### config.mk
export PLATFORM = ihp-sg13g2
export DESIGN_NAME = ras_ctrl_flat
export DESIGN_NICKNAME = d
export VERILOG_FILES = /design/src/rtl/ras_ctrl_pkg.sv /design/src/rtl/ras_ctrl_if.sv /design/src/rtl/ras_stack.sv /design/src/rtl/ras_ctrl.sv /design/src/flat_wrapper.sv
export SDC_FILE = /design/constraint.sdc
export NUM_CORES = 2
export LEC_CHECK = 0
export ABC_AREA = 1
export BUFFER_PORTS_ARGS = -buffer_cell sg13g2_buf_4
export CAP_MARGIN = 20
export CORE_AREA = 20 20 489 398
export CTS_CLUSTER_DIAMETER = 100
export DETAILED_ROUTE_END_ITERATION = 10
export DIE_AREA = 0 0 509 418
export PLACE_DENSITY = 0.9
export RECOVER_POWER = 100
export SLEW_MARGIN = 30
export SYNTH_ARGS = -nofsm -noshare
export SYNTH_HDL_FRONTEND = slang
export SYNTH_HIERARCHICAL = 1
export SYNTH_SLANG_ARGS = --single-unit
### constraint.sdc
create_clock -name clk_i -period 3.7 [get_ports clk_i]
set_input_delay 0.74 -clock clk_i [delete_from_list [all_inputs] [get_ports clk_i]]
set_output_delay 0.74 -clock clk_i [all_outputs]
set_load 0.03 [all_outputs]
### src/rtl/ras_ctrl_pkg.sv
// Shared fetch-unit definitions for the return-address stack: RASCTL encodings,
// default geometry and the return-address helper used by decoder and controller.
package ras_ctrl_pkg;

  localparam int RAS_DEPTH = 16;
  localparam int RAS_PTR_W = $clog2(RAS_DEPTH);
  localparam int RAS_CNT_W = RAS_PTR_W + 1;
  localparam int RAS_ADDR_W = 64;

  typedef enum logic [1:0] {
    RAS_NONE    = 2'b00,
    RAS_PUSH    = 2'b01,
    RAS_POP     = 2'b10,
    RAS_POPPUSH = 2'b11
  } rasctl_e;

  // Calls are fixed 4-byte instructions; the carry out of bit 63 is dropped.
  function automatic logic [RAS_ADDR_W-1:0] ras_ret_addr(input logic [RAS_ADDR_W-1:0] pc);
    return pc + RAS_ADDR_W'(4);
  endfunction

endpackage

### src/rtl/ras_ctrl_if.sv
// F1 decoder / back-end recovery bundle into the RAS controller, plus the
// prediction and checkpoint outputs returned to fetch.
interface ras_ctrl_if
  import ras_ctrl_pkg::*;
#(
  parameter int PTR_W = RAS_PTR_W,
  parameter int CNT_W = RAS_CNT_W
);

  logic                  brdec_brext_f1_i;
  logic [1:0]            brdec_rasctl_f1_i;
  logic [RAS_ADDR_W-1:0] brdec_rasdat_f1_i;
  logic                  flush_vld_i;
  logic                  rcv_vld_i;
  logic [PTR_W-1:0]      rcv_tos_i;
  logic [CNT_W-1:0]      rcv_cnt_i;
  logic [RAS_ADDR_W-1:0] ras_pcdata_f0_o;
  logic                  ras_empty_o;
  logic [PTR_W-1:0]      ras_tos_f1_o;
  logic [CNT_W-1:0]      ras_cnt_f1_o;

  modport master (
    output brdec_brext_f1_i,
    output brdec_rasctl_f1_i,
    output brdec_rasdat_f1_i,
    output flush_vld_i,
    output rcv_vld_i,
    output rcv_tos_i,
    output rcv_cnt_i,
    input  ras_pcdata_f0_o,
    input  ras_empty_o,
    input  ras_tos_f1_o,
    input  ras_cnt_f1_o
  );

  modport slave (
    input  brdec_brext_f1_i,
    input  brdec_rasctl_f1_i,
    input  brdec_rasdat_f1_i,
    input  flush_vld_i,
    input  rcv_vld_i,
    input  rcv_tos_i,
    input  rcv_cnt_i,
    output ras_pcdata_f0_o,
    output ras_empty_o,
    output ras_tos_f1_o,
    output ras_cnt_f1_o
  );

endinterface

### src/rtl/ras_stack.sv
// Return-address register file: one synchronous write port, one asynchronous
// read port, synchronous reset of every entry to zero.
module ras_stack
  import ras_ctrl_pkg::*;
#(
  parameter int DEPTH  = RAS_DEPTH,
  parameter int IDX_W  = RAS_PTR_W,
  parameter int DATA_W = RAS_ADDR_W
) (
  input  logic              clk_i,
  input  logic              rst_i,
  input  logic              wr_en_i,
  input  logic [IDX_W-1:0]  wr_idx_i,
  input  logic [DATA_W-1:0] wr_data_i,
  input  logic [IDX_W-1:0]  rd_idx_i,
  output logic [DATA_W-1:0] rd_data_o
);

  logic [DATA_W-1:0] mem_q [DEPTH];
  logic [DATA_W-1:0] mem_d [DEPTH];

  always_comb begin
    mem_d = mem_q;
    if (wr_en_i) begin
      mem_d[wr_idx_i] = wr_data_i;
    end
  end

  always_ff @(posedge clk_i) begin
    if (rst_i) begin
      mem_q <= '{default: '0};
    end else begin
      mem_q <= mem_d;
    end
  end

  assign rd_data_o = mem_q[rd_idx_i];

endmodule

### src/rtl/ras_ctrl.sv
// Return-address-stack controller: circular stack of predicted return addresses
// with per-bundle tos/cnt checkpoints and checkpoint restore on recovery.
module ras_ctrl
  import ras_ctrl_pkg::*;
#(
  parameter int DEPTH = RAS_DEPTH,
  parameter int PTR_W = RAS_PTR_W,
  parameter int CNT_W = RAS_CNT_W
) (
  input  logic     clk_i,
  input  logic     rst_i,
  ras_ctrl_if.slave bus
);

  logic [PTR_W-1:0]      tos_q, tos_d;
  logic [CNT_W-1:0]      cnt_q, cnt_d;
  logic                  wr_en;
  logic [PTR_W-1:0]      wr_idx;
  logic [RAS_ADDR_W-1:0] ret_addr;
  logic [RAS_ADDR_W-1:0] top_data;
  logic                  upd_en;
  logic                  cnt_zero;
  logic                  cnt_full;
  rasctl_e               op;

  assign ret_addr = ras_ret_addr(bus.brdec_rasdat_f1_i);
  assign op       = rasctl_e'(bus.brdec_rasctl_f1_i);
  assign cnt_zero = (cnt_q == '0);
  assign cnt_full = (cnt_q == CNT_W'(DEPTH));
  assign upd_en   = bus.brdec_brext_f1_i & ~bus.flush_vld_i & ~bus.rcv_vld_i;

  // Recovery outranks flush, which outranks the F1 update; reset is applied in the flops.
  always_comb begin
    tos_d  = tos_q;
    cnt_d  = cnt_q;
    wr_en  = 1'b0;
    wr_idx = tos_q;
    if (bus.rcv_vld_i) begin
      tos_d = bus.rcv_tos_i;
      cnt_d = bus.rcv_cnt_i;
    end else if (upd_en) begin
      case (op)
        RAS_PUSH: begin
          tos_d  = tos_q + PTR_W'(1);
          wr_en  = 1'b1;
          wr_idx = tos_q + PTR_W'(1);
          cnt_d  = cnt_full ? cnt_q : cnt_q + CNT_W'(1);
        end
        RAS_POP: begin
          if (!cnt_zero) begin
            tos_d = tos_q - PTR_W'(1);
            cnt_d = cnt_q - CNT_W'(1);
          end
        end
        RAS_POPPUSH: begin
          wr_en = 1'b1;
          cnt_d = cnt_zero ? CNT_W'(1) : cnt_q;
        end
        default: begin
          tos_d = tos_q;
          cnt_d = cnt_q;
        end
      endcase
    end
  end

  always_ff @(posedge clk_i) begin
    if (rst_i) begin
      tos_q <= '0;
      cnt_q <= '0;
    end else begin
      tos_q <= tos_d;
      cnt_q <= cnt_d;
    end
  end

  ras_stack #(
    .DEPTH  (DEPTH),
    .IDX_W  (PTR_W),
    .DATA_W (RAS_ADDR_W)
  ) u_stack (
    .clk_i     (clk_i),
    .rst_i     (rst_i),
    .wr_en_i   (wr_en),
    .wr_idx_i  (wr_idx),
    .wr_data_i (ret_addr),
    .rd_idx_i  (tos_q),
    .rd_data_o (top_data)
  );

  // Stale entries stay in the array after pops, so an empty stack must mask the read.
  assign bus.ras_pcdata_f0_o = cnt_zero ? '0 : top_data;
  assign bus.ras_empty_o     = cnt_zero;
  assign bus.ras_tos_f1_o    = tos_q;
  assign bus.ras_cnt_f1_o    = cnt_q;

endmodule

### src/flat_wrapper.sv
// flat-port wrapper written by rule: the top's interface ports become plain ports
module ras_ctrl_flat import ras_ctrl_pkg::*;
#(
  parameter int DEPTH = RAS_DEPTH,
  parameter int PTR_W = RAS_PTR_W,
  parameter int CNT_W = RAS_CNT_W
)
  (clk_i, rst_i, bus_brdec_brext_f1_i, bus_brdec_rasctl_f1_i, bus_brdec_rasdat_f1_i, bus_flush_vld_i, bus_rcv_vld_i, bus_rcv_tos_i, bus_rcv_cnt_i, bus_ras_pcdata_f0_o, bus_ras_empty_o, bus_ras_tos_f1_o, bus_ras_cnt_f1_o);
  ras_ctrl_if #(.PTR_W(PTR_W), .CNT_W(CNT_W)) bus_i ();
  input  logic clk_i;
  input  logic rst_i;
  input wire logic [$bits(bus_i.brdec_brext_f1_i)-1:0] bus_brdec_brext_f1_i;
  input wire logic [$bits(bus_i.brdec_rasctl_f1_i)-1:0] bus_brdec_rasctl_f1_i;
  input wire logic [$bits(bus_i.brdec_rasdat_f1_i)-1:0] bus_brdec_rasdat_f1_i;
  input wire logic [$bits(bus_i.flush_vld_i)-1:0] bus_flush_vld_i;
  input wire logic [$bits(bus_i.rcv_vld_i)-1:0] bus_rcv_vld_i;
  input wire logic [$bits(bus_i.rcv_tos_i)-1:0] bus_rcv_tos_i;
  input wire logic [$bits(bus_i.rcv_cnt_i)-1:0] bus_rcv_cnt_i;
  output wire logic [$bits(bus_i.ras_pcdata_f0_o)-1:0] bus_ras_pcdata_f0_o;
  output wire logic [$bits(bus_i.ras_empty_o)-1:0] bus_ras_empty_o;
  output wire logic [$bits(bus_i.ras_tos_f1_o)-1:0] bus_ras_tos_f1_o;
  output wire logic [$bits(bus_i.ras_cnt_f1_o)-1:0] bus_ras_cnt_f1_o;
  assign bus_i.brdec_brext_f1_i = bus_brdec_brext_f1_i;
  assign bus_i.brdec_rasctl_f1_i = bus_brdec_rasctl_f1_i;
  assign bus_i.brdec_rasdat_f1_i = bus_brdec_rasdat_f1_i;
  assign bus_i.flush_vld_i = bus_flush_vld_i;
  assign bus_i.rcv_vld_i = bus_rcv_vld_i;
  assign bus_i.rcv_tos_i = bus_rcv_tos_i;
  assign bus_i.rcv_cnt_i = bus_rcv_cnt_i;
  assign bus_ras_pcdata_f0_o = bus_i.ras_pcdata_f0_o;
  assign bus_ras_empty_o = bus_i.ras_empty_o;
  assign bus_ras_tos_f1_o = bus_i.ras_tos_f1_o;
  assign bus_ras_cnt_f1_o = bus_i.ras_cnt_f1_o;
  ras_ctrl #(.DEPTH(DEPTH), .PTR_W(PTR_W), .CNT_W(CNT_W)) u_core (.clk_i(clk_i), .rst_i(rst_i), .bus(bus_i));
endmodule
==> metrics.yaml <==
status: "complete, but fails checks"
failed_checks: "max-fanout violations"
grt_max_degree: 17
insertion_delay_ns: 0.41
drt_iter0_drc: 5275
rsz0062_at_grt: "false"
final_common_cell: "nand2_1"
first_global_vias: 53300
path_class: "in2reg"
h-tree-depth: 5
first_pass_iters: 5
finalCritPeriodShare_pct: 96.0
cellPowerDensity_mw_per_mm2: 235
postCtsHoldBufs: 0
hold_viol: 0
cp.arrival_ns: 3.83
ys.warnings.count: 5
hold_path.startpoint: "u_core/u_stack/mem_q[420]"
syn_inst: 7276
setup_viol: 0
ir_worst_vdd_uv: 7380
route.vias.total: 57100
synth_area_leaders: "dfrbpq_1, a21oi_1, o21ai_1, nand2_1, nand3_1"
drv_slew: 0
rrSetupSlack_ns: 0.69
metal3_usage_pct: 23.3
initial_core_util_pct: 59.8
grt-ovfl-total: 0
fillers: 7634
finalPower_uw: 28300
diodes: 0
slowest_delay_ns: 0.26
clock-root-buffer: "buf_16"
gp_congestion: 0.509
setup_tns_ns: 0
seq_area_mm2: 0.0506
crit_start: "bus_brdec_rasdat_f1_i[3]"
ant_nets: 0
dieHeight_um: 418
grt_pass1_wl_um: 395000
die-width_um: 509
vias_per_cell: 6.34
syn_area_mm2: 0.105
crit_fanout: 8
cts_made_buffers: 179
path_cells: "buf_1 -> nand2_2 -> nor3_2 -> nand4_1 -> nor3_2 -> nand4_1 -> nor3_2 -> nand4_1 -> nor3_2 -> nand4_1 -> buf_1 -> nor3_2 -> buf_4 -> nand4_1 -> buf_1 -> nor2_1 -> xor2_1 -> buf_1 -> buf_1 -> o21ai_1 -> a21oi_1"
grt_usage_pct: 15.5
clkTransAtPathRegs_ns: 0.02
p_leak_uw: 4.28
dpl.hpwl_um: 189000
taps: 0
ios: 154
area_delta_synth_final_pct: 14.8
synth-seq-cells: 1033
core_mm2: 0.175
syn_area_per_cell_um2: 14.4
cts.sinks: 1033
ys_seq_area_share_pct: 48.3
cpMaxStageDelayCell: "buf_1"
placed_cell_area_mm2: 0.113
max_freq_mhz: 281
ys_types: 32
yosys.area.top_type_share_pct: 48.3
busiest_layer: "Metal2"
wl_um: 262000
grt_use_metal4_pct: 2.50
routedWlPerCell_um: 29.1
worstReg2RegStart: "u_core/bus.ras_tos_f1_o[0]"
clock_path_buffers: 4
drive_gt1_share_pct: 3.46
multi_input_area_mm2: 0.0382
cts_tree: "built"
fp-row-count: 99
cap_violations: 0
mostFrequentLayoutCells: "nand2_1, buf_1, inv_1"
drc: 0
die_area_mm2: 0.213
fin_area_mm2: 0.120
finalNetCount: 9091
cp.required_ns: 3.98
tightest_slew_ns: 0.787
yosys.area.top_type: "dfrbpq_1"
worstHoldPathType: "reg2reg"
startpoint_type: "input port"
portBuffers: 153
crit_path_end_kind: "flip-flop"
grt_util_metal2_pct: 37.5
drv_fanout: 1
slew_headroom_pct: 68.6
finalCriticalPeriod_ns: 3.55
grt_antenna_before_repair: 0
fin_worst_skew_ns: 0.0110
critical path: cells and delay by family:
family / cells / cell delay, ns
AOI/OAI and AO/OA: 2 / 0.22
and+or+nand+nor: 12 / 1.69
xor gates and xnor gates: 1 / 0.13
buffers and inverters: 6 / 1.02
cell usage after synthesis:
cell and count:
a22oi_1 5, nand3b_1 1, buf_16 16, nor4_1 1
nor4_2 1, inv_4 2, xnor2_1 35, nor2_1 138
nor2b_2 2, a221oi_1 3, buf_2 126, and3_1 2
buf_8 132, buf_4 247, nand2_1 1181, and2_1 5
nor2_2 1, inv_1 1083, buf_1 203, nand2_2 5
nor3_2 11, inv_2 2, o21ai_1 1033, nor3_1 13
a21oi_1 1055, nand2b_1 2, nand4_1 15, tiehi 2
dfrbpq_1 1033, nand3_1 828, xor2_1 17, nor2b_1 76
worst paths after layout:
path                                      to  cells past startpoint
setup reg to reg  u_core/u_stack/mem_q[1020]                     10
hold reg to reg    u_core/u_stack/mem_q[420]                      2
setup / recovery   u_core/u_stack/mem_q[180]                     21
hold / removal     u_core/u_stack/mem_q[420]                      2
per-layer routing:
metal / wire length, um / share of wire [%]
Metal2: 118000 / 45
Metal3: 109000 / 42
Metal4: 33300 / 13
Metal5: 1330 / 0.51
sequential cells by signal, indices dropped and copies added, names as in the netlist:
register / flops
u_core/u_stack/mem_q: 1024
u_core/bus.ras_tos_f1_o: 4
u_core/bus.ras_cnt_f1_o: 5
metrics by stage:
step	utilization [%]	worst slack [ns]	instances	hold WS (ns)
after detailed placement	64.4	-0.308	8822	0.278
after global routing	68.6	0.0120	9013	0.297
final	68.6	0.147	9013	0.287
after CTS	69.1	0.0749	9005	0.286
after floorplan	-	0.259	8307	0.265
after global placement	64.4	-0.111	8822	0.274
cell families after synthesis:
kind of cell / Yosys count / share of synthesized area, %
AO/OA/AOI/OAI: 2096 / 18.2
XOR/XNOR: 52 / 0.720
buffers and inverters: 1811 / 15.2
flip-flops: 1033 / 48.3
other: 2 / 0.0138
AND/OR/NAND/NOR: 2282 / 17.6
timing repair:
item,in CTS,in global routing
endpoints found under the hold margin,0,0
gates resized for setup,0,2
setup endpoints to repair,0,14
setup buffers,0,8
power by group:
group | internal (uW) | total, uW | switching, uW
clock | 7140 | 10700 | 3590
combinational | 650 | 2300 | 1650
sequential | 15200 | 15200 | 21.9
total | 23000 | 28300 | 5260
cell type report:
type	instances	share of cell area (%)
clock inverter	1	0.00905
timing repair buffer	1247	8.21
sequential	1033	42.1
tie	1033	6.23
inverter	1087	4.92
clock buffer	182	6.84
multi-input combinational	4430	31.7
Note: power is estimated with default switching activity, not from simulation.
